==> config.mk <==
export PLATFORM = ihp-sg13g2
export DESIGN_NAME = instruction_fetch_unit
export DESIGN_NICKNAME = d
export VERILOG_FILES = /design/src/rtl/instruction_fetch_unit.sv
export SDC_FILE = /design/constraint.sdc
export NUM_CORES = 1
export LEC_CHECK = 0
export BUFFER_PORTS_ARGS = -buffer_cell sg13g2_buf_2
export CORE_MARGIN = 25
export CORE_UTILIZATION = 55
export CTS_BUF_LIST = sg13g2_buf_4
export DETAILED_ROUTE_END_ITERATION = 10
export PLACE_DENSITY_LB_ADDON = 0.12
export RECOVER_POWER = 25
export SETUP_SLACK_MARGIN = 0.02
export SLEW_MARGIN = 40
export SYNTH_ARGS = -nofsm -noshare
export SYNTH_HDL_FRONTEND = slang
export SYNTH_SLANG_ARGS = --single-unit
==> constraint.sdc <==
create_clock -name clk -period 1.8 [get_ports clk]
set_clock_uncertainty 0.15 [all_clocks]
set_input_delay 0.18 -clock clk [delete_from_list [all_inputs] [get_ports clk]]
set_output_delay 0.18 -clock clk [all_outputs]
set_load 0.1 [all_outputs]
==> src/rtl/instruction_fetch_unit.sv <==
// ---------------------------------------------------------------------------
// instruction_fetch_unit
//
// Fetch-side initiator for a word-addressed instruction memory with
// combinational read. It owns the PC, presents it as the memory address every
// cycle, and captures each returned word (tagged with its PC) into a small
// prefetch FIFO. Decode drains the FIFO through a valid/ready handshake. A
// redirect pulse from execute flushes the FIFO and restarts fetch at the
// target address.
//
// Parameters
//   RESET_PC    PC loaded on reset (bits [1:0] must be 0)
//   FIFO_DEPTH  prefetch entries (power of 2, >= 2)
//
// Ports
//   clk               rising-edge clock
//   rst_n             asynchronous active-low reset
//   imem_addr_out     byte address to instruction memory (the PC register)
//   imem_instr_in     instruction word for imem_addr_out, same cycle
//   redirect_in       one-cycle pulse: flush FIFO, load redirect_pc_in
//   redirect_pc_in    redirect target (bits [1:0] forced to 0)
//   fetch_valid_out   FIFO head is valid
//   fetch_ready_in    decode accepts the head this cycle
//   fetch_instr_out   instruction at the FIFO head
//   fetch_pc_out      PC of the instruction at the FIFO head
//   fifo_count_out    occupied FIFO entries
//
// Optional feature, enabled by defining FETCH_PERF_EN:
//   fetched_count_out 32-bit count of words pushed into the FIFO
//   stall_cycles_out  32-bit count of cycles with a valid head not accepted
//
// Handshake: a transfer to decode happens on a rising edge where
// fetch_valid_out and fetch_ready_in are both high. fetch_valid_out does not
// depend on fetch_ready_in, and the head stays stable until it is accepted or
// a redirect flushes it.
// ---------------------------------------------------------------------------
module instruction_fetch_unit #(
  parameter logic [31:0] RESET_PC   = 32'h0000_0000,
  parameter int          FIFO_DEPTH = 4
) (
  input  logic                          clk,
  input  logic                          rst_n,
  output logic [31:0]                   imem_addr_out,
  input  logic [31:0]                   imem_instr_in,
  input  logic                          redirect_in,
  input  logic [31:0]                   redirect_pc_in,
  output logic                          fetch_valid_out,
  input  logic                          fetch_ready_in,
  output logic [31:0]                   fetch_instr_out,
  output logic [31:0]                   fetch_pc_out,
  output logic [$clog2(FIFO_DEPTH):0]   fifo_count_out
`ifdef FETCH_PERF_EN
  ,
  output logic [31:0]                   fetched_count_out,
  output logic [31:0]                   stall_cycles_out
`endif
);

  localparam int PTR_W = $clog2(FIFO_DEPTH);
  localparam int CNT_W = PTR_W + 1;

  localparam logic [CNT_W-1:0] DEPTH_C = CNT_W'(FIFO_DEPTH);
  localparam logic [CNT_W-1:0] CNT_ONE = CNT_W'(1);
  localparam logic [PTR_W-1:0] PTR_ONE = PTR_W'(1);

  logic [31:0]      pc;
  logic [PTR_W-1:0] wr_ptr;
  logic [PTR_W-1:0] rd_ptr;
  logic [CNT_W-1:0] count;

  logic [31:0] pc_mem    [FIFO_DEPTH];
  logic [31:0] instr_mem [FIFO_DEPTH];

  logic pop;
  logic push;

  assign fetch_valid_out = (count != '0);
  assign pop             = fetch_valid_out & fetch_ready_in;
  // When full, a same-cycle pop frees the head slot, which is exactly the
  // slot the tail points at, so the push can proceed into it.
  assign push            = !redirect_in & ((count < DEPTH_C) | pop);

  assign imem_addr_out   = pc;
  assign fifo_count_out  = count;
  // Head is read from registered storage only, never from imem_instr_in.
  assign fetch_instr_out = instr_mem[rd_ptr];
  assign fetch_pc_out    = pc_mem[rd_ptr];

  // PC register: advances only when a word is captured.
  always_ff @(posedge clk or negedge rst_n) begin
    if (!rst_n) begin
      pc <= RESET_PC;
    end else if (redirect_in) begin
      pc <= {redirect_pc_in[31:2], 2'b00};
    end else if (push) begin
      pc <= pc + 32'd4;
    end
  end

  // FIFO storage. Cleared on reset so the head outputs read zero out of reset.
  always_ff @(posedge clk or negedge rst_n) begin
    if (!rst_n) begin
      for (int i = 0; i < FIFO_DEPTH; i++) begin
        pc_mem[i]    <= '0;
        instr_mem[i] <= '0;
      end
    end else if (push) begin
      pc_mem[wr_ptr]    <= pc;
      instr_mem[wr_ptr] <= imem_instr_in;
    end
  end

  // Pointers and occupancy. A redirect discards every entry by pulling the
  // read pointer up to the write pointer.
  always_ff @(posedge clk or negedge rst_n) begin
    if (!rst_n) begin
      wr_ptr <= '0;
      rd_ptr <= '0;
      count  <= '0;
    end else if (redirect_in) begin
      rd_ptr <= wr_ptr;
      count  <= '0;
    end else begin
      if (push) begin
        wr_ptr <= wr_ptr + PTR_ONE;
      end
      if (pop) begin
        rd_ptr <= rd_ptr + PTR_ONE;
      end
      if (push && !pop) begin
        count <= count + CNT_ONE;
      end else if (pop && !push) begin
        count <= count - CNT_ONE;
      end
    end
  end

`ifdef FETCH_PERF_EN
  // Performance counters: free-running, wrap at 2^32, untouched by redirect.
  always_ff @(posedge clk or negedge rst_n) begin
    if (!rst_n) begin
      fetched_count_out <= '0;
      stall_cycles_out  <= '0;
    end else begin
      if (push) begin
        fetched_count_out <= fetched_count_out + 32'd1;
      end
      if (fetch_valid_out && !fetch_ready_in) begin
        stall_cycles_out <= stall_cycles_out + 32'd1;
      end
    end
  end
`endif

endmodule

==> ihp-sg13g2_excerpts/config.mk <==
# Some lines of ihp-sg13g2/config.mk
# The design's config.mk overrides what is set with ?=.
export DONT_USE_CELLS += \
sg13g2_lgcp_1 \
sg13g2_sighold \
sg13g2_slgcp_1 \
sg13g2_dfrbp_2
export IO_PLACER_V ?= Metal2
export IO_PLACER_H ?= Metal3
export CORE_MARGIN ?= 17.5
export PLACE_DENSITY ?= 0.65
export MIN_ROUTING_LAYER    ?= Metal2
export MAX_ROUTING_LAYER    ?= Metal5
==> ihp-sg13g2_excerpts/tech.lef <==
# Some lines of ihp-sg13g2/lef/sg13g2_tech.lef
LAYER Metal2
  TYPE ROUTING ;
  DIRECTION VERTICAL ;
  PITCH 0.48 ;
  WIDTH 0.20 ;
END Metal2
LAYER Metal3
  TYPE ROUTING ;
  DIRECTION HORIZONTAL ;
  PITCH 0.42 ;
  WIDTH 0.20 ;
END Metal3
LAYER Metal4
  TYPE ROUTING ;
  DIRECTION VERTICAL ;
  PITCH 0.48 ;
  WIDTH 0.20 ;
END Metal4
LAYER Metal5
  TYPE ROUTING ;
  DIRECTION HORIZONTAL ;
  PITCH 0.42 ;
  WIDTH 0.20 ;
END Metal5
# Some lines of ihp-sg13g2/lef/sg13g2_stdcell.lef
SITE CoreSite
  CLASS CORE ;
  SIZE 0.48 BY 3.78 ;
END CoreSite
==> ihp-sg13g2_excerpts/setRC.tcl <==
# Some lines of ihp-sg13g2/setRC.tcl
# kohm/um and pF/um, for estimates until the routed wires are extracted.
set_layer_rc -layer Metal2 -resistance 2.53519E-03 -capacitance 1.69121E-04
set_layer_rc -layer Metal3 -resistance 1.54329E-03 -capacitance 1.82832E-04
set_layer_rc -layer Metal4 -resistance 6.31424E-04 -capacitance 1.66454E-04
set_layer_rc -layer Metal5 -resistance 6.84051E-04 -capacitance 8.57431E-05
set_wire_rc -signal -resistance 2.07259E-03 -capacitance 1.73072E-04
set_wire_rc -clock -resistance 2.48603E-03 -capacitance 1.44812E-04
==> ihp-sg13g2_excerpts/cells.lib <==
/* An excerpt, not the whole library; the values are those that the flow read. Cells: for some kinds
   of gate, the type with the most total area after synthesis. Some cells of the worst setup path
   after layout are included. Delay tables are given for some arcs of that path, cut to the rows and
   columns near its slews and loads. Where several tables fit an arc's edges, the slowest sets its
   delay; tables that set no delay on this path are left out. Further tables are examples, with
   their first few index points only. Everything else is left out. */
/* ihp-sg13g2/lib/sg13g2_stdcell_typ_1p20V_25C.lib */
library (sg13g2_stdcell_typ_1p20V_25C) {
  delay_model : table_lookup;
  capacitive_load_unit (1,pf);
  leakage_power_unit : "1pW";
  time_unit : "1ns";
  voltage_unit : "1V";
  nom_temperature : 25;
  nom_voltage : 1.2;
  operating_conditions (sg13g2_stdcell_typ_1p20V_25C) {
    process : 1;
    temperature : 25;
    voltage : 1.2;
  }
  lu_table_template (TIMING_DELAY_7x7ds1) {
    variable_1 : input_net_transition;
    variable_2 : total_output_net_capacitance;
  }
  power_lut_template (passive_POWER_7x1ds1) {
    variable_1 : input_transition_time;
  }
  cell (sg13g2_buf_2) {
    area : 9.072;
    pin (X) {
      direction : "output";
      function : "A";
      max_capacitance : 0.6;
      timing () {
        related_pin : "A";
        timing_sense : positive_unate;
        timing_type : combinational;
        cell_rise (TIMING_DELAY_7x7ds1) {
          index_1 ("0.0186, 0.0966");
          index_2 ("0.0468, 0.078");
          values ( \
            "0.126202, 0.169967", \
            "0.164723, 0.20844" \
          );
        }
      }
    }
    pin (A) {
      direction : "input";
      capacitance : 0.00261926;
    }
  }
  cell (sg13g2_buf_8) {
    area : 23.5872;
    cell_leakage_power : 692.69;
    pin (X) {
      direction : "output";
      function : "A";
      max_capacitance : 2.4;
      timing () {
        related_pin : "A";
        timing_sense : positive_unate;
        timing_type : combinational;
        cell_rise (TIMING_DELAY_7x7ds1) {
          index_1 ("0.0186, 0.0966");
          index_2 ("0.001, 0.1872, 0.312");
          values ( \
            "0.0558704, 0.128711, 0.172578", \
            "0.0936785, 0.167695, 0.211413" \
          );
        }
      }
    }
    pin (A) {
      direction : "input";
      capacitance : 0.00856578;
    }
  }
  cell (sg13g2_dfrbpq_1) {
    area : 48.9888;
    cell_leakage_power : 510.516;
    pin (Q) {
      direction : "output";
      function : "IQ";
      max_capacitance : 0.3;
    }
    pin (CLK) {
      direction : "input";
      capacitance : 0.00276968;
      internal_power () {
        rise_power (passive_POWER_7x1ds1) {
          index_1 ("0.0186, 0.0966, 0.174");
          values ( \
            "0.0110468, 0.0106605, 0.0106869" \
          );
        }
      }
    }
    pin (D) {
      direction : "input";
      capacitance : 0.00141962;
    }
    pin (RESET_B) {
      direction : "input";
      capacitance : 0.00508666;
    }
    ff (IQ,IQN) {
      clear : "RESET_B'";
      clocked_on : "CLK";
      next_state : "D";
    }
  }
  cell (sg13g2_dfrbpq_2) {
    area : 50.8032;
    pin (Q) {
      direction : "output";
      function : "IQ";
      max_capacitance : 0.6;
      timing () {
        related_pin : "CLK";
        timing_sense : non_unate;
        timing_type : rising_edge;
        cell_rise (TIMING_DELAY_7x7ds1) {
          index_1 ("0.0186, 0.0966");
          index_2 ("0.001, 0.0468");
          values ( \
            "0.167479, 0.239245", \
            "0.205028, 0.276785" \
          );
        }
      }
    }
    pin (CLK) {
      direction : "input";
      capacitance : 0.00277906;
    }
    pin (D) {
      direction : "input";
      capacitance : 0.00142328;
    }
    pin (RESET_B) {
      direction : "input";
      capacitance : 0.00513072;
    }
    ff (IQ,IQN) {
      clear : "RESET_B'";
      clocked_on : "CLK";
      next_state : "D";
    }
  }
  cell (sg13g2_mux2_1) {
    area : 18.144;
    cell_leakage_power : 246.339;
    pin (X) {
      direction : "output";
      function : "(!S*A0)+(S*A1)";
      max_capacitance : 0.3;
    }
    pin (A0) {
      direction : "input";
      capacitance : 0.00278055;
    }
    pin (A1) {
      direction : "input";
      capacitance : 0.00288461;
    }
    pin (S) {
      direction : "input";
      capacitance : 0.00505031;
    }
  }
  cell (sg13g2_mux4_1) {
    area : 38.1024;
    pin (X) {
      direction : "output";
      function : "(A0*(!S0*!S1))+(A1*(S0*!S1))+(A2*(!S0*S1))+(A3*(S0*S1))";
      max_capacitance : 0.3;
      timing () {
        related_pin : "S0";
        timing_sense : negative_unate;
        timing_type : combinational;
        when : "(A2 * !A3 * S1)";
        cell_fall (TIMING_DELAY_7x7ds1) {
          index_1 ("0.0966, 0.174");
          index_2 ("0.0234, 0.039, 0.0648");
          values ( \
            "0.315231, 0.355565, 0.416041", \
            "0.3404, 0.380296, 0.440952" \
          );
        }
      }
    }
    pin (A0) {
      direction : "input";
      capacitance : 0.0027824;
    }
    pin (A1) {
      direction : "input";
      capacitance : 0.00275974;
    }
    pin (A2) {
      direction : "input";
      capacitance : 0.00278105;
    }
    pin (A3) {
      direction : "input";
      capacitance : 0.00284281;
    }
    pin (S0) {
      direction : "input";
      capacitance : 0.00824878;
    }
    pin (S1) {
      direction : "input";
      capacitance : 0.00501805;
    }
  }
  cell (sg13g2_nand2_1) {
    area : 7.2576;
    cell_leakage_power : 81.2456;
    pin (Y) {
      direction : "output";
      function : "!(A*B)";
      max_capacitance : 0.3;
    }
    pin (A) {
      direction : "input";
      capacitance : 0.00288593;
    }
    pin (B) {
      direction : "input";
      capacitance : 0.00297812;
    }
  }
  cell (sg13g2_xor2_1) {
    area : 14.5152;
    cell_leakage_power : 184.817;
    pin (X) {
      direction : "output";
      function : "(A^B)";
      max_capacitance : 0.3;
    }
    pin (A) {
      direction : "input";
      capacitance : 0.00574527;
    }
    pin (B) {
      direction : "input";
      capacitance : 0.00513561;
    }
  }
}
## Yosys cells after proc, flatten, opt, wreduce, memory -nomap -nowiden

Cells that the tools add are included.

- Word-level logic and storage cells: 55
- Output and inout port bits: 100
- Register bits: 295
- Input port bits: 68

- Order comparisons: 4
- Reductions and logical operators: 11
- Add/sub/neg operators: 5
- Bitwise operators: 6
- Muxes and demuxes: 17

Operators by type and width:

| operator | count |
|---|---|
| $bwmux W128 | 2 |
| $mux W32 | 7 |
| $bmux W32 S2 | 2 |
| $demux W32 S2 | 1 |
| $add A32 B3 Y32 const B | 1 |
| $mux W3 | 3 |
| $ge A3 B3 Y1 const B | 2 |
| $not A2 Y3 | 2 |
| $reduce_bool A3 Y1 | 2 |
| $add A2 B1 Y2 const B | 2 |
| $mux W2 | 2 |
| $reduce_bool A2 Y1 | 2 |
| $add A3 B1 Y3 const B | 1 |
| $logic_and A1 B1 Y1 | 3 |
| $logic_not A1 Y1 | 3 |
| $lt A3 B1 Y1 const B | 1 |
| $lt A3 B3 Y1 const B | 1 |
| $sub A3 B1 Y3 const B | 1 |
| $and A1 B1 Y1 | 2 |
| $reduce_and A2 Y1 | 1 |
| $not A1 Y1 | 1 |
| $or A1 B1 Y1 | 1 |

## Logic depth before layout (Yosys ltp)

- Word-level depth: 9
- Depth in mapped cells: 9
- Depth with buffers taken out: 5

## Least setup slack after synthesis

OpenSTA, ideal clock, no wires.

- Path kind: register to register
- Start point: reg pc[10] (netlist: imem_addr_out[10])
- End point: reg pc[23] (netlist: imem_addr_out[23])
- Data required time: 1,522 ps
- Stages on the path, launching flop included: 10
- Library setup time: 128 ps
- Path buffers: 4
- Setup slack: 111 ps
- Period minus slack after synthesis: 1,689 ps
- Arrival time: 1,411 ps
- Cells stage by stage: dfrbpq_1 buf_8 and2_1 buf_2 and3_1 buf_4 buf_8 nand4_1 xor2_1 o21ai_1

- Cells in the longest elaborated chain, start to end: 3

Ends and longest elaborated chain:

| what | RTL line | RTL |
|---|---|---|
| from (decl) | 66 | `logic [31:0] pc;` |
| from (signal assigned) | 94 | `pc <= {redirect_pc_in[31:2], 2'b00};` |
| from (signal assigned) | 96 | `pc <= pc + 32'd4;` |
| $add A32 B3 Y32 | 96 |  |
| $mux W32 | 95 | `end else if (push) begin` |
| $mux W32 | 93 | `end else if (redirect_in) begin` |

Every way passes these cells. The select of a mux whose other input is x is not followed.
A chain may end at the register's enable or synchronous reset.

## Worst setup path in the final report

- Start point: reg rd_ptr[0]
- End point: out fetch_instr_out[20]

- Cells in the longest elaborated chain, start to end: 4

Ends and longest elaborated chain:

| what | RTL line | RTL |
|---|---|---|
| from (decl) | 68 | `logic [PTR_W-1:0] rd_ptr;` |
| from (signal assigned) | 121 | `rd_ptr <= wr_ptr;` |
| from (signal assigned) | 128 | `rd_ptr <= rd_ptr + PTR_ONE;` |
| $not A2 Y3 (implied by the code) | 86 | `assign fetch_instr_out = instr_mem[rd_ptr];` |
| $bmux W32 S2 | 86 |  |
| $mux W32 (implied by the code) (2 in a row) | 86 |  |
| to (decl) | 49 | `output logic [31:0] fetch_instr_out,` |

Every way passes these cells. The select of a mux whose other input is x is not followed.

## The excerpt's cells in the synthesized netlist

Cells by type:

| cell type | count | area of all instances (um^2) |
|---|---|---|
| dfrbpq_1 | 285 | 13,961.8 |
| mux2_1 | 245 | 4,445.3 |
| mux4_1 | 62 | 2,362.3 |
| buf_8 | 19 | 448.2 |
| xor2_1 | 25 | 362.9 |
| nand2_1 | 44 | 319.3 |
| buf_2 | 25 | 226.8 |
| types not in the excerpt (27) | 166 | 1,721.9 |
| total | 871 | 23,848.5 |

## Worst setup path after layout, arc by arc

With extracted wires. A load is pins plus wire; the timer also models wire resistance, so a delay can differ from the table's value at that load.

- Path kind: register to output
- Clock arrival at the launching flip-flop: 0.3880 ns

Arc by arc:

| cell type | pins | edges | wire delay to the input (ns) | input slew (ns) | fanout | load capacitance (pF) | arc delay (ns) |
|---|---|---|---|---|---|---|---|
| dfrbpq_2 | CLK->Q | rise->rise | 0.0000 | 0.0444 | 3 | 0.0278 | 0.2219 |
| buf_8 | A->X | rise->rise | 0.0002 | 0.0677 | 7 | 0.0689 | 0.1058 |
| buf_2 | A->X | rise->rise | 0.0009 | 0.0474 | 5 | 0.0624 | 0.1617 |
| mux4_1 | S0->X | rise->fall | 0.0006 | 0.1334 | 1 | 0.0259 | 0.3333 |
| buf_16 | A->X | fall->fall | 0.0006 | 0.1055 | 1 | 0.1047 | 0.1208 |

- Arrival time: 1.3360 ns
- Data required time: 1.4700 ns
- Setup slack: 0.1340 ns

==> results.md <==
* # rows at 54
* Total of max-cap violations at 0
* Crit path from: rd_ptr[0]$_DFFE_PN0P_
* Ys Warns at 1
* Syn Inst Count at 871
* Fill count at 1709
* Yosys top cell by area: dfrbpq_1
* CTS tree: built
* Port bufs at 161
* Initial antenna violation count at 0
* R2R Setup Slk at 0.21 ns
* Clock Pin Slew Worst Setup and Hold Paths at 0.05 ns
* N_diodes at 0
* Largest cells by area after synthesis: dfrbpq_1, mux2_1, mux4_1
* CP Class: flop to output pin
* Die footprint at 66680 µm²
* Cell Area, Synth at 23850 µm²
* I/O pin count at 168
* Number of vias after detailed routing at 7926
* Placed Instances at 1098
* Tap cells at 0
* RSZ-0062 raised after global routing: true
* Layout area overhead at 23.20%
* Top_reg_cell synth: dfrbpq_1
* TritonCTS Buffers at 58
* Share of cells above drive strength 1 at 22.50%
* Seq/Total Area, Yosys at 58.54%
* # DRC at 0
* Worst VDD drop at 0.01286 V
* Max-slew headroom at 86.42%
* Gr ovfl total at 0
* RR Endpoint: instr_mem[82]$_DFFE_PN0P_
* Worst-Margin Slew at 0.3406 ns
* Largest net degree at the start of global routing at 9
* Overall Global Routing Usage at 8.700%
* Vias per cell at 6.300
* Die W at 258.2 µm
* Synth top area share at 58.54%
* Final WL at 43800 µm
* Fin. Hold Viols at 0
* Pwr dens at 1080 nW/µm²
* Post-layout power at 31.73 mW
* Router iterations before antenna repair at 4
* CP Launch Type: flop
* Post-Layout Cell Count at 1258
* CP Capture Type: output pin
* Clk sinks at 285
* DP HPWL at 33030 µm
* Flops & latches, synth at 285
* Worst reg2reg startpoint: fifo_count_out[2]$_DFFE_PN0P_
* Worst slack at placement at 0.02192 ns
* Number of global-route vias before repair at 8963
* Clock Latency Late Sink at 0.40 ns
* Synth cell types at 34
* Final layout net count at 1294
* Reg area at 13970 µm²
* CTS Root Cell: buf_4
* Average size of a mapped cell at 27.38 µm²
* Area of the multi-input gates at 8667 µm²
* Critical path fanouts, max at 7
* R2R cell count at 7
* CP arrival at 1.34 ns
* CTS Buffer Depth at 3
* Post-route ant nets at 0
* Hold Path Stages at 2
* Run status: completed
* Worst setup margin at 0.1340 ns
* Crit path time final at 1.666 ns
* Design area at 29380 µm²
* Fin crit share at 92.56%
* Max H-tree Level at 3
* Global-route wire length before repair at 66510 µm
* Final GP Congestion at 0.5608
* Crit path capture: fetch_instr_out[20]
* Max-slew violation count at 0
* Core Area at 42330 µm²
* Final setup fails at 0
* Setup TNS at 0 ns
* 1st-iter DRT viols at 426
* Starting density of the core at 56.34%
* Max-fanout violation count at 0
* F_max at 0.6002 GHz
* Leakage at 1086 nW
* Tightest Hold Check Type: flop to flop
* Die Height at 258.2 µm
* Data required time of the critical path at 1.47 ns
* Placed Instance Area at 27110 µm²
* Wire per inst at 34.82 µm
[worst max-delay path, cell delays in order (launching register included)]
cell and delay, ns:
dfrbpq_2 0.22, buf_8 0.11, buf_2 0.16, mux4_1 0.33, buf_16 0.12
[through the flow]
stage               hold slack (ns)  util [%]
CTS                          0.1432     69.32
floorplan                    0.1125         -
detailed placement           0.1301     64.05
finish                       0.1421     69.42
global route                 0.1335     69.42
global placement             0.1293     64.03
[state kept, by name, summed over array words and instances (netlist names)]
name,count
fifo_count_out,3
imem_addr_out,30
instr_mem,128
pc_mem,120
rd_ptr,2
wr_ptr,2
[cell families after synthesis]
kind of cell	share of synthesized area, %
buf+inv	5.082
simple gates	4.435
flops	58.54
compound gates	1.354
xor+xnor	2.009
mux	28.55
other cells	0.03043
[worst min-delay path by stage]
stage	startpoint	end	slack (ns)
after detailed placement	pc_mem[14]$_DFFE_PN0P_	pc_mem[14]$_DFFE_PN0P_	0.13
after floorplan	pc_mem[14]$_DFFE_PN0P_	pc_mem[14]$_DFFE_PN0P_	0.11
after global routing	redirect_pc_in[4]	imem_addr_out[4]$_DFFE_PN0P_	0.13
final	pc_mem[14]$_DFFE_PN0P_	pc_mem[14]$_DFFE_PN0P_	0.14
after global placement	pc_mem[14]$_DFFE_PN0P_	pc_mem[14]$_DFFE_PN0P_	0.13
after CTS	pc_mem[14]$_DFFE_PN0P_	pc_mem[14]$_DFFE_PN0P_	0.14
[synthesized netlist by cell type, types with 2 or more instances]
master	number
dfrbpq_1	285
a21oi_1	2
nand2_2	2
inv_1	5
nand3_1	12
nand2_1	44
nand4_1	14
mux2_1	245
o21ai_1	32
nand3b_1	3
and3_1	3
and4_1	3
nor2_1	9
nor4_1	2
buf_1	28
xor2_1	25
buf_8	19
and2_1	6
nor3_1	4
buf_4	18
xnor2_1	8
buf_2	25
nor4_2	2
nand2b_1	4
mux4_1	62
[timing repair]
item                                   in CTS  in global routing
gates resized for setup                     7                 14
setup endpoints to repair                  62                 49
hold buffers                               67                  0
pin swaps                                   0                  0
endpoints found under the hold margin     166                  0
setup buffers                               0                  1
[layout by cell type, fill, tap and decap left out, types with 2 or more instances in the layout]
master,instances
a21oi_1,2
and2_1,6
and3_1,3
and4_1,3
buf_1,119
buf_16,46
buf_2,131
buf_4,79
buf_8,6
dfrbpq_1,283
dfrbpq_2,2
dlygate4sd3_1,67
inv_1,22
inv_2,8
inv_4,2
mux2_1,245
mux4_1,62
nand2_1,44
nand2_2,2
nand2b_1,4
nand3_1,12
nand3b_1,3
nand4_1,14
nor2_1,9
nor3_1,4
nor4_1,2
nor4_2,2
o21ai_1,32
tielo,4
xnor2_1,8
xor2_1,25
[where the power goes]
group | internal (mW) | total, mW | switching (mW)
Sequential | 12.4 | 13.4 | 1.02
Clock | 1.38 | 2.90 | 1.51
Combinational | 7.67 | 15.4 | 7.73
[cell type report]
cell class | instances | share of cell area, %
clock inverter | 27 | 0.5866
clock buffer | 65 | 3.211
inverter | 5 | 0.09263
sequential | 285 | 47.53
timing repair buffer | 383 | 18.98
tie | 4 | 0.09880
multi-input combinational | 489 | 29.50
[metal layers]
metal / wire (µm) / track usage, %
Metal4: 409 / 0
Metal5: 0 / 0
Metal3: 19670 / 14.14
Metal2: 23730 / 21.37
Power figures use the tool's default switching activity.
